**src/rtl/dqs_seq_pkg.sv**
```systemverilog
// dqs_seq_pkg: shared state encoding and DQS drive patterns for the write strobe sequencer
package dqs_seq_pkg;
  typedef enum logic [1:0] {IDLE, PRE, BURST, POST} state_t;
  localparam logic [1:0] DQS_LOW    = 2'b00;
  localparam logic [1:0] DQS_TOGGLE = 2'b01;
endpackage

```
**src/rtl/dqs_wr_seq.sv**
```systemverilog
// dqs_wr_seq: DQS/DQ write-burst sequencer (tristate, preamble, burst, postamble) for one byte lane
module dqs_wr_seq
  import dqs_seq_pkg::*;
#(
  parameter int PRE_CYCLES  = 1,
  parameter int POST_CYCLES = 1,
  parameter int LEN_WIDTH   = 6
) (
  input  logic                 clk,
  input  logic                 rst_n,
  input  logic                 req_valid,
  input  logic [LEN_WIDTH-1:0] req_len,
  output logic                 req_ready,
  input  logic                 abort,
  output logic [1:0]           dqs_din,
  output logic                 dqs_tin,
  output logic                 dq_tin,
  output logic                 data_en,
  output logic                 busy,
  output logic                 done
);
  localparam int PW = $clog2((PRE_CYCLES > POST_CYCLES ? PRE_CYCLES : POST_CYCLES) + 1);
  localparam logic [PW-1:0] PRE_LOAD  = PW'(PRE_CYCLES - 1);
  localparam logic [PW-1:0] POST_LOAD = PW'(POST_CYCLES - 1);
  state_t state, nxt;
  logic [LEN_WIDTH-1:0] beat_cnt, beat_nxt;
  logic [PW-1:0] ph_cnt, ph_nxt;
  logic last_beat, accept;
  assign last_beat = beat_cnt == '0;
  assign req_ready = (state == IDLE || (state == BURST && last_beat)) && !abort;
  assign accept    = req_valid && req_ready;
  always_comb begin
    nxt      = state;
    beat_nxt = beat_cnt;
    ph_nxt   = ph_cnt;
    case (state)
      IDLE: if (accept) begin
        nxt      = PRE;
        beat_nxt = req_len;
        ph_nxt   = PRE_LOAD;
      end
      PRE: if (abort) begin
        nxt    = POST;
        ph_nxt = POST_LOAD;
      end else if (ph_cnt == '0) nxt = BURST;
      else ph_nxt = ph_cnt - 1'b1;
      BURST: if (abort || (last_beat && !accept)) begin
        nxt      = POST;
        beat_nxt = '0;
        ph_nxt   = POST_LOAD;
      end else beat_nxt = last_beat ? req_len : beat_cnt - 1'b1;
      default: if (ph_cnt == '0) nxt = IDLE;
      else ph_nxt = ph_cnt - 1'b1;
    endcase
  end
  // Outputs are registered from the next state so they line up with the state they describe.
  always_ff @(posedge clk or negedge rst_n) begin
    if (!rst_n) begin
      state    <= IDLE;
      beat_cnt <= '0;
      ph_cnt   <= '0;
      dqs_din  <= DQS_LOW;
      dqs_tin  <= 1'b1;
      dq_tin   <= 1'b1;
      data_en  <= 1'b0;
      busy     <= 1'b0;
      done     <= 1'b0;
    end else begin
      state    <= nxt;
      beat_cnt <= beat_nxt;
      ph_cnt   <= ph_nxt;
      dqs_din  <= nxt == BURST ? DQS_TOGGLE : DQS_LOW;
      dqs_tin  <= nxt == IDLE;
      dq_tin   <= nxt != BURST;
      data_en  <= nxt == BURST;
      busy     <= nxt != IDLE;
      done     <= state == POST && nxt == IDLE;
    end
  end
endmodule

```
**config.mk**
```make
export PLATFORM = ihp-sg13g2
export DESIGN_NAME = dqs_wr_seq
export DESIGN_NICKNAME = d
export VERILOG_FILES = /design/src/rtl/dqs_seq_pkg.sv /design/src/rtl/dqs_wr_seq.sv
export SDC_FILE = /design/constraint.sdc
export NUM_CORES = 1
export LEC_CHECK = 0
export ABC_AREA = 1
export BUFFER_PORTS_ARGS = -buffer_cell sg13g2_buf_4
export CAP_MARGIN = 30
export CORE_AREA = 24 24 87 90
export DETAILED_ROUTE_END_ITERATION = 8
export DIE_AREA = 0 0 111 114
export PLACE_DENSITY = 0.54
export SLEW_MARGIN = 15
export SYNTH_ARGS = -nofsm -noshare
export SYNTH_HDL_FRONTEND = slang
export SYNTH_SLANG_ARGS = --single-unit
```
**constraint.sdc**
```tcl
create_clock -name clk -period 1 [get_ports clk]
set_input_delay 0 -clock clk [delete_from_list [all_inputs] [get_ports clk]]
set_output_delay 0 -clock clk [all_outputs]
set_load 0.05 [all_outputs]
```
**ihp-sg13g2_excerpts/config.mk**
```make
# From ihp-sg13g2/config.mk (excerpt)
# The design's config.mk overrides what is set with ?=.
export DONT_USE_CELLS += \
sg13g2_lgcp_1 \
sg13g2_sighold \
sg13g2_slgcp_1 \
sg13g2_dfrbp_2
export MIN_ROUTING_LAYER    ?= Metal2
export MAX_ROUTING_LAYER    ?= Metal5
```
**ihp-sg13g2_excerpts/tech.lef**
```lef
# From ihp-sg13g2/lef/sg13g2_tech.lef (excerpt)
LAYER Metal1
  TYPE ROUTING ;
  DIRECTION HORIZONTAL ;
  PITCH 0.42 ;
  WIDTH 0.16 ;
END Metal1
LAYER Metal2
  TYPE ROUTING ;
  DIRECTION VERTICAL ;
  PITCH 0.48 ;
  WIDTH 0.20 ;
END Metal2
LAYER Metal3
  TYPE ROUTING ;
  DIRECTION HORIZONTAL ;
  PITCH 0.42 ;
  WIDTH 0.20 ;
END Metal3
LAYER Metal4
  TYPE ROUTING ;
  DIRECTION VERTICAL ;
  PITCH 0.48 ;
  WIDTH 0.20 ;
END Metal4
LAYER Metal5
  TYPE ROUTING ;
  DIRECTION HORIZONTAL ;
  PITCH 0.42 ;
  WIDTH 0.20 ;
END Metal5
# From ihp-sg13g2/lef/sg13g2_stdcell.lef (excerpt)
SITE CoreSite
  CLASS CORE ;
  SIZE 0.48 BY 3.78 ;
END CoreSite
```
**ihp-sg13g2_excerpts/setRC.tcl**
```tcl
# From ihp-sg13g2/setRC.tcl (excerpt)
# Resistance in kohm and capacitance in pF, per um of wire. Final timing uses extracted values instead.
set_layer_rc -layer Metal2 -resistance 2.53519E-03 -capacitance 1.69121E-04
set_layer_rc -layer Metal3 -resistance 1.54329E-03 -capacitance 1.82832E-04
set_layer_rc -layer Metal4 -resistance 6.31424E-04 -capacitance 1.66454E-04
set_layer_rc -layer Metal5 -resistance 6.84051E-04 -capacitance 8.57431E-05
set_wire_rc -signal -resistance 2.07259E-03 -capacitance 1.73072E-04
set_wire_rc -clock -resistance 2.48603E-03 -capacitance 1.44812E-04
```
**ihp-sg13g2_excerpts/cells.lib**
```liberty
/* Parts of the Liberty data used for synthesis and timing (excerpt, values as in the source). It
   holds, for a selection of cell families, the type with the most instances after synthesis (run
   1). Some cells of the worst setup path after layout (run 1) are included. Some of that path's
   arcs have their delay table, in full. Other cells, attributes and tables are omitted. */
/* ihp-sg13g2/lib/sg13g2_stdcell_typ_1p20V_25C.lib */
library (sg13g2_stdcell_typ_1p20V_25C) {
  delay_model : table_lookup;
  capacitive_load_unit (1,pf);
  leakage_power_unit : "1pW";
  time_unit : "1ns";
  voltage_unit : "1V";
  nom_temperature : 25;
  nom_voltage : 1.2;
  operating_conditions (sg13g2_stdcell_typ_1p20V_25C) {
    process : 1;
    temperature : 25;
    voltage : 1.2;
  }
  lu_table_template (TIMING_DELAY_7x7ds1) {
    variable_1 : input_net_transition;
    variable_2 : total_output_net_capacitance;
  }
  cell (sg13g2_dfrbpq_1) {
    area : 48.9888;
    cell_leakage_power : 510.516;
    pin (Q) {
      direction : "output";
      function : "IQ";
    }
    pin (CLK) {
      direction : "input";
      capacitance : 0.00276968;
      rise_capacitance : 0.00296935;
      fall_capacitance : 0.00253673;
    }
    pin (D) {
      direction : "input";
      capacitance : 0.00141962;
      rise_capacitance : 0.00140953;
      fall_capacitance : 0.00142972;
    }
    pin (RESET_B) {
      direction : "input";
      capacitance : 0.00508666;
      rise_capacitance : 0.00509659;
      fall_capacitance : 0.00507838;
    }
    ff (IQ,IQN) {
      clear : "RESET_B'";
      clocked_on : "CLK";
      next_state : "D";
    }
  }
  cell (sg13g2_inv_1) {
    area : 5.4432;
    cell_leakage_power : 63.0032;
    pin (Y) {
      direction : "output";
      function : "!(A)";
    }
    pin (A) {
      direction : "input";
      capacitance : 0.00286745;
      rise_capacitance : 0.0029192;
      fall_capacitance : 0.00281571;
    }
  }
  cell (sg13g2_nand3_1) {
    area : 9.072;
    pin (Y) {
      direction : "output";
      function : "!(A*B*C)";
      timing () {
        related_pin : "A";
        timing_sense : negative_unate;
        timing_type : combinational;
        cell_fall (TIMING_DELAY_7x7ds1) {
          index_1 ("0.0186, 0.0966, 0.174, 0.3294, 0.6408, 1.263, 2.5074");
          index_2 ("0.001, 0.0234, 0.039, 0.0648, 0.108, 0.18, 0.3");
          values ( \
            "0.0439296, 0.180243, 0.273306, 0.426913, 0.684112, 1.11264, 1.82685", \
            "0.0694206, 0.217081, 0.310674, 0.464647, 0.722055, 1.15111, 1.86538", \
            "0.0856332, 0.252329, 0.347774, 0.502035, 0.759518, 1.18809, 1.90242", \
            "0.108146, 0.311207, 0.416124, 0.575859, 0.834069, 1.2623, 1.97746", \
            "0.140848, 0.401689, 0.527262, 0.708536, 0.98259, 1.41476, 2.12781", \
            "0.187646, 0.531913, 0.692326, 0.915855, 1.23504, 1.70455, 2.43509", \
            "0.254861, 0.712685, 0.926169, 1.21319, 1.61689, 2.17871, 2.99382" \
          );
        }
      }
    }
    pin (A) {
      direction : "input";
      capacitance : 0.00287977;
      rise_capacitance : 0.00291574;
      fall_capacitance : 0.0028438;
    }
    pin (B) {
      direction : "input";
      capacitance : 0.00300949;
      rise_capacitance : 0.00311491;
      fall_capacitance : 0.00290407;
    }
    pin (C) {
      direction : "input";
      capacitance : 0.00297917;
      rise_capacitance : 0.00310025;
      fall_capacitance : 0.00285809;
    }
  }
  cell (sg13g2_nor2_1) {
    area : 7.2576;
    cell_leakage_power : 82.9235;
    pin (Y) {
      direction : "output";
      function : "!(A+B)";
    }
    pin (A) {
      direction : "input";
      capacitance : 0.00304068;
      rise_capacitance : 0.00301218;
      fall_capacitance : 0.00306918;
    }
    pin (B) {
      direction : "input";
      capacitance : 0.00291906;
      rise_capacitance : 0.00299277;
      fall_capacitance : 0.00284534;
    }
  }
  cell (sg13g2_nor3_2) {
    area : 16.3296;
    pin (Y) {
      direction : "output";
      function : "!(A+B+C)";
      timing () {
        related_pin : "A";
        timing_sense : negative_unate;
        timing_type : combinational;
        cell_rise (TIMING_DELAY_7x7ds1) {
          index_1 ("0.0186, 0.0966, 0.174, 0.3294, 0.6408, 1.263, 2.5074");
          index_2 ("0.001, 0.0468, 0.078, 0.1296, 0.216, 0.36, 0.6");
          values ( \
            "0.0698204, 0.274513, 0.411829, 0.638429, 1.01783, 1.65016, 2.70379", \
            "0.0948904, 0.301871, 0.439684, 0.66699, 1.04692, 1.67923, 2.73304", \
            "0.109775, 0.323608, 0.461461, 0.688967, 1.06903, 1.70201, 2.75691", \
            "0.128533, 0.362803, 0.502901, 0.731004, 1.11134, 1.74478, 2.79978", \
            "0.149125, 0.428172, 0.57874, 0.814054, 1.19694, 1.83053, 2.88534", \
            "0.168562, 0.527175, 0.698296, 0.957682, 1.35908, 2.00138, 3.05584", \
            "0.199321, 0.666973, 0.881741, 1.18385, 1.63132, 2.31513, 3.39595" \
          );
        }
      }
    }
    pin (A) {
      direction : "input";
      capacitance : 0.00575969;
      rise_capacitance : 0.00569391;
      fall_capacitance : 0.00582547;
    }
    pin (B) {
      direction : "input";
      capacitance : 0.0057518;
      rise_capacitance : 0.00575015;
      fall_capacitance : 0.00575344;
    }
    pin (C) {
      direction : "input";
      capacitance : 0.00557185;
      rise_capacitance : 0.00574315;
      fall_capacitance : 0.00540054;
    }
  }
  cell (sg13g2_o21ai_1) {
    area : 9.072;
    cell_leakage_power : 126.64;
    pin (Y) {
      direction : "output";
      function : "!((A1+A2)*B1)";
    }
    pin (A1) {
      direction : "input";
      capacitance : 0.00337155;
      rise_capacitance : 0.00346418;
      fall_capacitance : 0.00327892;
    }
    pin (A2) {
      direction : "input";
      capacitance : 0.0033406;
      rise_capacitance : 0.00352754;
      fall_capacitance : 0.00315366;
    }
    pin (B1) {
      direction : "input";
      capacitance : 0.00320963;
      rise_capacitance : 0.00329962;
      fall_capacitance : 0.00311964;
    }
  }
}
```
* Yosys cells after proc, flatten, opt, wreduce, memory -nomap -nowiden
Index checks and enable logic that the tools add are counted.
** Cells by class
- Add/subtract/negate cells :: 2
- $mul :: 0
- Divide/modulo/power cells :: 0
- Order comparisons :: 0
- Equality and inequality tests :: 7
- Shifts and indexed selects :: 0
- Mux-type cells :: 16
- Bitwise gates (word level) :: 0
- Reduce and logical (&&, ||, !) cells :: 16
** Operators with widths (number)
- $mux 6 :: 3
- $pmux 6 s2 :: 1
- $mux 2 :: 5
- $eq 2x2->1 const B :: 3
- $logic_not 6->1 :: 1
- $pmux 2 s3 :: 1
- $sub 6x1->6 const B :: 1
- $logic_and 1x1->1 :: 5
- $mux 1 :: 5
- $logic_not 2->1 :: 2
- $ne 2x2->1 const B :: 2
- $reduce_and 2->1 :: 2
- $reduce_bool 2->1 :: 2
- $pmux 1 s3 :: 1
- $eq 2x1->1 const B :: 1
- $logic_not 1->1 :: 2
- $logic_or 1x1->1 :: 2
- $ne 2x1->1 const B :: 1
- $sub 1x1->1 const B :: 1
** Word-level totals
- Register bits after elaboration :: 15
- Bits in latches :: 0
- Bits in writable memories :: 0
- ROM bits :: 0
- Bits of input ports :: 10
- Output and inout port bits :: 8
- Word-level logic and storage cells :: 50
- Memories :: 0

* Depth between registers and ports, before layout
Gate-level depths: netlist (run 1).
- Depth in word-level cells :: 12
- Depth in mapped cells :: 9
- Mapped depth without buffers :: 9

* Least setup slack after synthesis (run 1)
No wires, ideal clock.
- Path type :: flip-flop to flip-flop
- From :: register beat_cnt[1]
- To :: register busy
- Library setup time :: 0.124 ns
- Data arrival time :: 0.905 ns
- Required time :: 0.876 ns
- Setup slack :: -0.029 ns
- Cell stages (with the launch flop) :: 7
- Buffers on the path :: 0
- Clock period less this slack :: 1.029 ns
- Cells stage by stage :: dfrbpq_1 nor3_2 nand4_1 nand2_1 and2_1 nand3_1 nand3_1
** Between the ends
- Word-level cells in the longest chain between the ends :: 11
- Elaborated cells between the ends (all ways) :: 12
- Those cells by class :: mux: 3; reduce/logical: 9
** RTL lines
- from (decl) :: line dqs_wr_seq.sv:26 : logic [LEN_WIDTH-1:0] beat_cnt, beat_nxt;
- from (signal assigned) :: line dqs_wr_seq.sv:70 : beat_cnt <= beat_nxt;
- $logic_not 6->1 (*) :: line dqs_wr_seq.sv:29 : assign last_beat = beat_cnt == '0;
- $logic_and 1x1->1 (*) :: line dqs_wr_seq.sv:30 : assign req_ready = (state == IDLE || (state == BURST && last_beat)) && !abort;
- $logic_or 1x1->1 (*) :: line dqs_wr_seq.sv:30
- $logic_and 1x1->1 (*) :: line dqs_wr_seq.sv:30
- net req_ready :: line dqs_wr_seq.sv:13 : output logic req_ready,
- $logic_and 1x1->1 (*) :: line dqs_wr_seq.sv:31 : assign accept = req_valid && req_ready;
- $logic_not 1->1 :: line dqs_wr_seq.sv:47 : BURST: if (abort || (last_beat && !accept)) begin
- $logic_and 1x1->1 :: line dqs_wr_seq.sv:47
- $logic_or 1x1->1 :: line dqs_wr_seq.sv:47
- $mux 2 :: line dqs_wr_seq.sv:47
- $pmux 2 s3 (*) :: line dqs_wr_seq.sv:36 : case (state)
- $reduce_bool 2->1 (*) :: line dqs_wr_seq.sv:76 : busy <= nxt != IDLE;
- to (signal assigned) :: line dqs_wr_seq.sv:66 : busy <= 1'b0;
- to (signal assigned) :: line dqs_wr_seq.sv:76
- to (decl) :: line dqs_wr_seq.sv:19 : output logic busy,
Mark *: on every way through the listed nets, which the timed path passes. The rest lies on a longest branch.
A chain may end at the register's enable or synchronous reset.

* Worst setup path after layout (run 1)
- From :: register beat_cnt[2]
- To :: register dq_tin
** Between the ends
- Word-level cells in the longest chain between the ends :: 11
- Elaborated cells between the ends (all ways) :: 12
- Those cells by class :: eq/ne: 1; mux: 3; reduce/logical: 8
** RTL lines
- $logic_not 6->1 (*) :: line dqs_wr_seq.sv:29
- $logic_and 1x1->1 :: line dqs_wr_seq.sv:30
- $logic_or 1x1->1 :: line dqs_wr_seq.sv:30
- $logic_and 1x1->1 :: line dqs_wr_seq.sv:30
- $logic_and 1x1->1 :: line dqs_wr_seq.sv:31
- $logic_not 1->1 :: line dqs_wr_seq.sv:47
- $logic_and 1x1->1 :: line dqs_wr_seq.sv:47
- $logic_or 1x1->1 :: line dqs_wr_seq.sv:47
- $mux 2 :: line dqs_wr_seq.sv:47
- $pmux 2 s3 (*) :: line dqs_wr_seq.sv:36
- $ne 2x2->1 (*) :: line dqs_wr_seq.sv:74 : dq_tin <= nxt != BURST;
- to (signal assigned) :: line dqs_wr_seq.sv:64 : dq_tin <= 1'b1;
- to (signal assigned) :: line dqs_wr_seq.sv:74
- to (decl) :: line dqs_wr_seq.sv:17 : output logic dq_tin,
Mark *: on every way between the ends. The rest lies on a longest branch, timed or not.

* Use of the excerpt's cells after synthesis (run 1)
** Instances and area
- inv_1 :: number 15, area 81.6 µm²
- dfrbpq_1 :: number 13, area 636.9 µm²
- nor2_1 :: number 11, area 79.8 µm²
- o21ai_1 :: number 10, area 90.7 µm²
- nand3_1 :: number 4, area 36.3 µm²
- nor3_2 :: number 1, area 16.3 µm²
- types not in the excerpt (14) :: number 38, area 357.4 µm²
- total :: number 92, area 1299.0 µm²

* Worst setup path after layout (run 1), arc by arc
Loads are pin plus wire capacitance. Wire resistance can move a delay away from a plain table lookup.
** Launch
- Path type :: flip-flop to flip-flop
- Launch clock arrival :: 0.1731 ns
** Arcs
- dfrbpq_1 :: timing arc CLK->Q, edge in and out rise->fall, wire delay to the input 0.0000 ns, input transition 0.0755 ns, load 0.0106 pF, cell delay 0.2051 ns
- nor3_2 :: timing arc A->Y, edge in and out fall->rise, wire delay to the input 0.0001 ns, input transition 0.0410 ns, load 0.0066 pF, cell delay 0.1020 ns
- nand4_1 :: timing arc A->Y, edge in and out rise->fall, wire delay to the input 0.0001 ns, input transition 0.0794 ns, load 0.0065 pF, cell delay 0.1226 ns
- nand2_1 :: timing arc A->Y, edge in and out fall->rise, wire delay to the input 0.0000 ns, input transition 0.1110 ns, load 0.0066 pF, cell delay 0.0681 ns
- nand3_1 :: timing arc A->Y, edge in and out rise->fall, wire delay to the input 0.0000 ns, input transition 0.0523 ns, load 0.0175 pF, cell delay 0.1591 ns
- nand2_2 :: timing arc A->Y, edge in and out fall->rise, wire delay to the input 0.0002 ns, input transition 0.1648 ns, load 0.0291 pF, cell delay 0.1154 ns
- a21o_2 :: timing arc A1->X, edge in and out rise->rise, wire delay to the input 0.0005 ns, input transition 0.0955 ns, load 0.0147 pF, cell delay 0.1467 ns
- and2_1 :: timing arc A->X, edge in and out rise->rise, wire delay to the input 0.0002 ns, input transition 0.0471 ns, load 0.0039 pF, cell delay 0.0869 ns
** At the end point
- Data arrival time :: 1.1802 ns
- Required time :: 1.0653 ns
- Setup slack :: -0.1149 ns

==> results.json, run 1 <==
{
  "outcome": "finished, violations left",
  "violations": "setup timing",
  "end_kind": "flop",
  "skew_ns": 0.00569,
  "syn_nets": 102,
  "antenna_found_initial": 0,
  "dp_hpwl_mm": 2.21,
  "ys_seq_elements": 13,
  "cts_max_level": 1,
  "max_stage_delay_ns": 0.21,
  "clkSlewWorstSetupHoldPaths_ns": 0.08,
  "finalCritPeriodShare": 1.11,
  "use_metal2": 0.0833,
  "grt_pass1_wl_mm": 4.30,
  "die_area_um2": 12700,
  "ys.warnings.count": 1,
  "fp.dieW_um": 111,
  "min_period_ns": 1.11,
  "totalPowerFinal_w": 0.00255,
  "fin_area_um2": 1720,
  "drv_slew": 0,
  "numCtsBuffers": 3,
  "tightest_slew_ns": 0.231,
  "routedWlPerCell_um": 20.6,
  "switching_share": 0.355,
  "synth.avg_cell_area_um2": 14.1,
  "ant_nets": 0,
  "floorplan.initialDensity": 0.342,
  "power_leakage_nw": 140,
  "slew_headroom": 0.908,
  "clk_path_buf_depth": 2,
  "critPathKind": "flop to flop",
  "fillers": 233,
  "slowest_stage": "dfrbpq_1",
  "ctsHoldBuffers": 0,
  "grtUsagemetal3": 0.0480,
  "worstHoldPathType": "input pin to async pin",
  "fmax_ghz": 0.897,
  "clockPowerShare": 0.070,
  "power.density_nw_per_um2": 1480,
  "drive_gt1_frac": 0.237,
  "core_um2": 3800,
  "internal-power_w": 0.00164,
  "maxCapViolCount": 0,
  "clkLatencyLatePin_ns": 0.18,
  "power_switching_w": 0.000906,
  "cts_root_buffer": "buf_2",
  "syn_inst": 92,
  "holdWs_ns": 0.0175,
  "metal4_usage": 0,
  "rows": 16,
  "critPathMaxFanout": 7,
  "gp_congestion": 0.472,
  "drcViolationCount": 0,
  "via_count": 694,
  "start_kind": "flop",
  "netlist_area_um2": 1300,
  "pre_cts_slack_ns": -0.112,
  "gr-total-overflow": 0,
  "worst_slack_ns": -0.115,
  "pwr-share-comb": 0.480,
  "grt_pass1_vias": 725,
  "n_tap_cell": 0,
  "dr.pass1.iters": 4,
  "clock_sinks": 13,
  "worst_ir_drop_vdd_mv": 7.25,
  "mostFrequentLayoutCells": "18 x buf_1, 16 x inv_1, 15 x buf_4, 12 x dfrbpq_1",
  "drv_fanout": 0,
  "path_cells": "nor3_2 -> nand4_1 -> nand2_1 -> nand3_1 -> nand2_2 -> a21o_2 -> and2_1",
  "crit_arrival_ns": 1.18,
  "drtIter0Drc": 62,
  "num_io_pins": 18,
  "syn_to_final_growth_pct": 32.3,
  "synth.distinct_cells": 20,
  "layout_commonest_cell": "buf_1",
  "grt_most_used_layer": "Metal2",
  "rsz0062_at_grt": "true",
  "setup_violations": 11,
  "port_buffers": 16,
  "vias_per_cell": 5.30,
  "pwr-share-seq": 0.450,
  "dieHeight_um": 114,
  "antenna_cells": 0,
  "placed_cells": 126,
  "finalNonFillerCells": 131,
  "ys_seq_area_frac": 0.490,
  "postPlaceCellArea_um2": 1660,
  "drt_wl_total_mm": 2.70,
  "crit_required_ns": 1.07,
  "nets": 142,
  "hold_viol": 0,
  "cts_tree": "built",
  "grt_max_degree": 9,
  "grt_usage": 0.0316
}
[sequential cells by signal, indices dropped and copies added (netlist names)]
| name | count |
|---|---|
| beat_cnt | 6 |
| busy | 1 |
| data_en | 1 |
| done | 1 |
| dq_tin | 1 |
| dqs_tin | 1 |
| state | 2 |
[power groups by stage]
stage	Sequential, W	Clock, W	Combinational, W
after CTS	0.00115	0.000183	0.00122
after global placement	0.00116	0	0.00121
after global routing	0.00116	0.000207	0.00136
after detailed placement	0.00117	0	0.00119
final	0.00115	0.000178	0.00122
after floorplan	0.00126	0	0.000639
[synthesized netlist by cell type]
master     n  area, um^2
a21o_2     1        14.5
nor2b_1    1        9.07
nor3_2     1        16.3
dfrbpq_1  13         637
nand2_1    7        50.8
tielo      1        7.26
inv_2      2        14.5
a22oi_1    2        21.7
xor2_1     1        14.5
buf_1      2        14.5
nand2_2    1        10.9
buf_4      1        14.5
nand4_1    7        76.2
nor2_1    11        79.8
a21oi_1    9        81.6
and2_1     2        18.1
nand3_1    4        36.3
o21ai_1   10        90.7
nand2b_1   1        9.07
inv_1     15        81.6
[cell type report]
type / count / area [um^2] / area share
clock buffers: 3 / 27.2 / 0.0158
multi-input cells: 58 / 535 / 0.312
repair buffers: 38 / 408 / 0.238
flip-flops and latches: 13 / 639 / 0.372
inverters: 17 / 96.2 / 0.0560
tie cells: 1 / 7.26 / 0.00422
clock inverters: 1 / 5.44 / 0.00317
[path summary, 6_finish.rpt]
| check | start | endpoint | slack (ns) | cells past startpoint |
|---|---|---|---|---|
| setup / recovery | beat_cnt[2] | dq_tin | -0.11 | 7 |
| hold / removal | rst_n | beat_cnt[4] | 0.02 | 1 |
| setup reg to reg | beat_cnt[2] | dq_tin | -0.11 | 7 |
| hold reg to reg | state[0] | done | 0.32 | 2 |
| max in group asynchronous | rst_n | done | 0.68 | 2 |
| min in group clk | req_valid | state[0] | 0.03 | 3 |
[per-stage QoR]
stage,setup TNS (ns),utilization
floorplan,0,-
detailed placement,-0.833,0.437
finish,-0.948,0.452
CTS,-1.02,0.448
global route,-2.28,0.452
global placement,-0.544,0.437
[kinds of logic after synthesis]
group           after synthesis  share of synthesized area
simple gates                 35                      0.236
other cells                   1                    0.00559
compound gates               22                      0.161
xor+xnor                      1                     0.0112
buf+inv                      20                     0.0964
flops                        13                      0.490
[layer usage]
| metal | wire length [um] | vias to the layer above |
|---|---|---|
| Metal2 | 1510 | 292 |
| Metal3 | 1110 | 13 |
| Metal4 | 75 | 0 |
| Metal1 | - | 389 |
| Metal5 | 0 | - |
[timing repair]
action | in CTS | in global routing
setup buffers | 1 | 0
endpoints found under the hold margin | 0 | 0
endpoints found under the setup margin | 11 | 12
cloned | 0 | 0
resized for setup | 2 | 3
[worst max-delay path, delay by kind of cell, from the launching register on]
| family | cells | cell delay, ns |
|---|---|---|
| and+or+nand+nor | 6 | 0.66 |
| AOI/OAI and AO/OA | 1 | 0.15 |
| DFF | 1 | 0.21 |
Power figures use the tool's default switching activity.
==> run 2: changes to the inputs <==
--- a/config.mk
+++ b/config.mk
@@ -11,7 +11,7 @@
 export CORE_AREA = 24 24 87 90
 export DETAILED_ROUTE_END_ITERATION = 8
 export DIE_AREA = 0 0 111 114
-export PLACE_DENSITY = 0.54
+export PLACE_DENSITY_LB_ADDON = 0.08
 export SLEW_MARGIN = 15
 export SYNTH_ARGS = -nofsm -noshare
 export SYNTH_HDL_FRONTEND = slang
==> run 2 against run 1 <==
  * The run still ends with setup timing unresolved
  * Non-clock buffer count up 5
  * Register-to-register slack about the same
  * Wire length up 6.0%
  * Highest routed layer unchanged
  * Clock-buffer cell count unchanged
  * Global-route usage up 0.28 points
  * Clock power about the same
  * Design area up 2.2%
  * Via count up 0.58%
  * Flip-flop and latch count unchanged
==> results.json, run 2 (synthesized netlist as in run 1, its figures left out) <==
{
  "slew_headroom": 0.914,
  "grt_pass1_vias": 766,
  "top_register": "beat_cnt",
  "drtIter0Drc": 64,
  "clkLatencyLatePin_ns": 0.18,
  "drive_gt1_frac": 0.235,
  "top_regs": "beat_cnt: 6 flops, state: 2 flops",
  "maxCapViolCount": 0,
  "skew_ns": 0.0158,
  "crit_arrival_ns": 1.19,
  "n_tap_cell": 0,
  "cts_tree": "built",
  "setup_violations": 11,
  "drt_wl_total_mm": 2.86,
  "critPathBufInv": 1,
  "routedWlPerCell_um": 21.0,
  "critPathMaxFanout": 4,
  "tightest_slew_ns": 0.216,
  "nets": 147,
  "core_um2": 3800,
  "regToRegSetupSlack_ns": -0.12,
  "gr-total-overflow": 0,
  "power_leakage_nw": 136,
  "dp_hpwl_mm": 2.25,
  "dr.pass1.iters": 4,
  "slowest_stage": "dfrbpq_2",
  "layout_commonest_cell": "buf_1",
  "rsz0062_at_grt": "true",
  "num_io_pins": 18,
  "end_kind": "flop",
  "port_buffers": 16,
  "power.density_nw_per_um2": 1470,
  "clk_path_buf_depth": 2,
  "mostFrequentLayoutCells": "24 x buf_1, 16 x inv_1, 15 x buf_4",
  "numCtsBuffers": 3,
  "clkSlewWorstSetupHoldPaths_ns": 0.09,
  "drt-metal2-wl_mm": 1.46,
  "syn_to_final_growth_pct": 35.2,
  "min_period_ns": 1.12,
  "grt_usage": 0.0344,
  "drv_fanout": 0,
  "ant_nets": 0,
  "drcViolationCount": 0,
  "outcome": "finished, violations left",
  "antenna_cells": 0,
  "finalCritPeriodShare": 1.12,
  "critPathMostFrequentCell": "nand4_1",
  "fmax_ghz": 0.896,
  "setup_tns_ns": -0.943,
  "rows": 16,
  "worst_slack_ns": -0.116,
  "critPathKind": "flop to flop",
  "floorplan.initialDensity": 0.342,
  "die_area_um2": 12700,
  "r2r_end": "beat_cnt[3]",
  "hold_viol": 0,
  "largest_register_ffs": 6,
  "fp.dieW_um": 111,
  "wl_metal3_mm": 1.35,
  "worst_ir_drop_vdd_mv": 6.28,
  "ctsHoldBuffers": 0,
  "antenna_found_initial": 0,
  "via_count": 698,
  "critical-path-top-delay-family": "simple AND/OR/NAND/NOR gates",
  "worstHoldPathType": "input pin to async pin",
  "holdWs_ns": 0.0201,
  "top_layer_used": "Metal4",
  "cts_root_buffer": "buf_2",
  "grt_pass1_wl_mm": 4.69,
  "clock_sinks": 13,
  "dr_wl_metal4_um": 44,
  "dieHeight_um": 114,
  "crit_required_ns": 1.07,
  "max_stage_delay_ns": 0.22,
  "r2r_start": "beat_cnt[1]",
  "start_kind": "flop",
  "drv_slew": 0,
  "path_cells": "nor3_2 -> nand4_1 -> nand2_1 -> nand3_1 -> nand2_2 -> buf_2 -> nand4_1 -> a21oi_1",
  "vias_per_cell": 5.13,
  "violations": "setup timing",
  "cts_max_level": 1,
  "rr_worst_depth": 8,
  "gp_congestion": 0.478,
  "grt_max_degree": 9
}
[run 2: cell count changes in the layout (fill, tap and decap cells not counted), sizes merged]
cell,previous run,this run
buf,41,46
[run 2: cell type report]
| cell class | instances | area [um^2] |
|---|---|---|
| clock buffer | 3 | 27.2 |
| clock inverter | 1 | 5.44 |
| fill | 244 | 2050 |
| inverter | 17 | 96.2 |
| multi-input combinational | 58 | 535 |
| sequential | 13 | 642 |
| tie | 1 | 7.26 |
| timing repair buffer | 43 | 443 |
[run 2: per-layer routing]
metal | global-route usage | vias to the layer above
Metal1 | - | 398
Metal2 | 0.0845 | 292
Metal3 | 0.0568 | 8
Metal5 | 0 | -
Metal4 | 0 | 0
[run 2: worst max-delay path by stage]
stage / start / cells after the start / end
6_report: beat_cnt[1] / 8 / beat_cnt[3]
5_1_grt: beat_cnt[2] / 8 / beat_cnt[5]
4_1_cts: beat_cnt[2] / 8 / beat_cnt[3]
3_5_place_dp: beat_cnt[2] / 7 / data_en
3_3_place_gp: beat_cnt[2] / 7 / beat_cnt[0]
2_1_floorplan: beat_cnt[0] / 8 / data_en
[run 2: where the power goes]
part | internal, W | total, W | switching, W
combinational | 0.000518 | 0.00124 | 0.000717
sequential | 0.00108 | 0.00116 | 0.0000859
clock | 0.0000638 | 0.000181 | 0.000118
[run 2: per-stage QoR]
stage	total power (W)	cells	instance area [um^2]	util	worst slack (ns)
6_report	0.00258	136	1760	0.462	-0.116
5_1_grt	0.00277	136	1760	0.462	-0.208
4_1_cts	0.00259	135	1750	0.460	-0.0819
3_5_place_dp	0.00235	126	1660	0.436	-0.0840
3_3_place_gp	0.00236	126	1660	0.436	-0.0734
2_1_floorplan	0.00190	92	1300	-	0.00792
[run 2: what timing repair did]
action                                  4_1_cts  5_1_grt
gates resized for setup                       6        0
setup buffers                                 8        2
endpoints found under the setup margin       12       12
pin swaps                                     2        2
==> run 3: changes to the inputs <==
--- a/config.mk
+++ b/config.mk
@@ -9,6 +9,7 @@
 export BUFFER_PORTS_ARGS = -buffer_cell sg13g2_buf_4
 export CAP_MARGIN = 30
 export CORE_AREA = 24 24 87 90
+export CTS_CLUSTER_SIZE = 4
 export DETAILED_ROUTE_END_ITERATION = 8
 export DIE_AREA = 0 0 111 114
 export PLACE_DENSITY_LB_ADDON = 0.08
==> constraint.sdc (replaced) <==
create_clock -name clk -period 1.4 [get_ports clk]
set_input_delay 0 -clock clk [delete_from_list [all_inputs] [get_ports clk]]
set_output_delay 0 -clock clk [all_outputs]
set_load 0.05 [all_outputs]
==> run 3 against run 2 <==
  * The run now ends clean
  * Clock-buffer cell count unchanged
  * Wire length down 17%
  * First-iteration DRC count up 67%
  * Critical path type unchanged
  * Critical endpoint is now beat_cnt[1]
  * Utilization down 4.4 points
==> results.json, run 3 (synthesized netlist as in run 1, its figures left out) <==
{
  "totalPowerFinal_w": 0.00169,
  "ant_nets": 0,
  "critical-path-top-delay-family": "simple AND/OR/NAND/NOR gates",
  "top_register": "beat_cnt",
  "drt_wl_total_mm": 2.38,
  "pwr-share-comb": 0.423,
  "min-delay-start": "req_len[0]",
  "tightest_slew_ns": 0.219,
  "pwr-share-seq": 0.504,
  "wl_metal3_mm": 1.23,
  "grt_pass1_wl_mm": 3.99,
  "routedWlPerCell_um": 20.8,
  "dr.pass1.iters": 4,
  "multiInputGateArea_um2": 530,
  "critPathBufInv": 1,
  "antenna_cells": 0,
  "clk_path_buf_depth": 2,
  "drv_fanout": 0,
  "regToRegSetupSlack_ns": 0.20,
  "outcome": "complete, no violations",
  "mostFrequentLayoutCells": "16 x inv_1, 16 x buf_4, 13 x dfrbpq_1, 11 x nor2_1, 10 x o21ai_1",
  "grt_pass1_vias": 674,
  "cts_max_level": 1,
  "hold_viol": 0,
  "vias_per_cell": 5.76,
  "power_switching_w": 0.000603,
  "grt_max_degree": 9,
  "rsz0062_at_grt": "false",
  "regArea_um2": 637,
  "drv_slew": 0,
  "critPathMaxFanout": 6,
  "numCtsBuffers": 3,
  "hold_path_end": "beat_cnt[0]",
  "drcViolationCount": 0,
  "cts_setup_buffers": 0,
  "r2r_start": "beat_cnt[1]",
  "r2r_end": "beat_cnt[1]",
  "fmax_ghz": 0.837,
  "start_kind": "flop",
  "rr_worst_depth": 7,
  "dr_wl_metal4_um": 47,
  "clkLatencyLatePin_ns": 0.18,
  "grt_usage": 0.0298,
  "critPathKind": "flop to flop",
  "clock_sinks": 13,
  "power.density_nw_per_um2": 1060,
  "drive_gt1_frac": 0.211,
  "skew_ns": 0.0145,
  "switching_share": 0.357,
  "clkSlewWorstSetupHoldPaths_ns": 0.09,
  "cts_tree": "built",
  "dieHeight_um": 114,
  "maxCapViolCount": 0,
  "clockPowerShare": 0.074,
  "fp.dieW_um": 111,
  "drtIter0Drc": 107,
  "nets": 125,
  "path_cells": "nor3_2 -> nand4_1 -> nand2_1 -> nand3_1 -> buf_1 -> o21ai_1 -> a21oi_1",
  "via_count": 657,
  "worstHoldPathType": "input pin to flop",
  "die_area_um2": 12700,
  "fillers": 243,
  "internal-power_w": 0.00108,
  "core_um2": 3800,
  "dp_hpwl_mm": 1.89,
  "floorplan.initialDensity": 0.342,
  "largest_register_ffs": 6,
  "crit_arrival_ns": 1.27,
  "setup_tns_ns": 0,
  "rows": 16,
  "port_buffers": 16,
  "holdWs_ns": 0.0448,
  "n_tap_cell": 0,
  "gr-total-overflow": 0,
  "slew_headroom": 0.912,
  "drt-metal2-wl_mm": 1.10,
  "syn_to_final_growth_pct": 22.3,
  "max_stage_delay_ns": 0.25,
  "end_kind": "flop",
  "gp_congestion": 0.494,
  "holdPathStages": 3,
  "crit_required_ns": 1.47,
  "slowest_stage": "dfrbpq_1",
  "worst_ir_drop_vdd_mv": 4.29,
  "power_leakage_nw": 146,
  "top_regs": "beat_cnt: 6 flops, state: 2 flops",
  "antenna_found_initial": 0,
  "finalCritPeriodShare": 0.854,
  "setup_violations": 0,
  "num_io_pins": 18,
  "cts_root_buffer": "buf_2",
  "min_period_ns": 1.20
}
-- run 3: cell types whose count changed in the layout (fill, tap and decap cells not counted), moves of 2 or more --
cell,before,now
buf_1,24,3
buf_2,6,3
dfrbpq_1,10,13
dfrbpq_2,3,0
dlygate4sd3_1,0,2
-- run 3: how the worst max path moves through the flow --
stage / start / endpoint / slack (ns) / cells past startpoint
final: beat_cnt[1] / beat_cnt[1] / 0.20 / 7
after global routing: beat_cnt[1] / beat_cnt[1] / 0.05 / 7
after detailed placement: beat_cnt[1] / beat_cnt[3] / 0.23 / 7
after floorplan: beat_cnt[1] / busy / 0.37 / 6
after global placement: beat_cnt[1] / beat_cnt[1] / 0.21 / 7
after CTS: beat_cnt[1] / dq_tin / 0.20 / 7
-- run 3: layer usage --
metal,global-route usage,vias up,share of wire
Metal2,0.0721,295,0.46
Metal5,0,-,0
Metal1,-,353,-
Metal4,0,0,0.020
Metal3,0.0500,9,0.52
-- run 3: area by class of cell --
cell class              count  area share
clock inverters             1     0.00342
repair buffers             21       0.180
clock buffers               3      0.0171
flip-flops and latches     13       0.401
multi-input cells          58       0.333
tie cells                   1     0.00457
inverters                  17      0.0605
-- run 3: stage by stage --
step                instance area [um^2]  instances  utilization  worst slack, ns
floorplan                           1300         92            -            0.371
global placement                    1520        108        0.401            0.211
detailed placement                  1520        108        0.401            0.231
CTS                                 1560        112        0.409            0.202
global route                        1590        114        0.418           0.0534
finish                              1590        114        0.418            0.205
-- run 3: what timing repair did --
item	CTS	global route
hold endpoints to repair	0	5
hold buffers	0	2
endpoints found under the setup margin	0	0
gates resized for setup	0	0
-- run 3: power by group through the flow --
stage | logic, W | clock network [W] | registers (W)
after floorplan | 0.000454 | 0 | 0.000899
after global placement | 0.000739 | 0 | 0.000857
after detailed placement | 0.000712 | 0 | 0.000861
after CTS | 0.000715 | 0.000131 | 0.000849
after global routing | 0.000813 | 0.000146 | 0.000865
final | 0.000713 | 0.000124 | 0.000850
-- run 3: worst reg2reg max path, stage by stage (launching register included) --
cell and delay (ns):
dfrbpq_1 0.25, nor3_2 0.12, nand4_1 0.14, nand2_1 0.08, nand3_1 0.14, buf_1 0.17
o21ai_1 0.11, a21oi_1 0.08
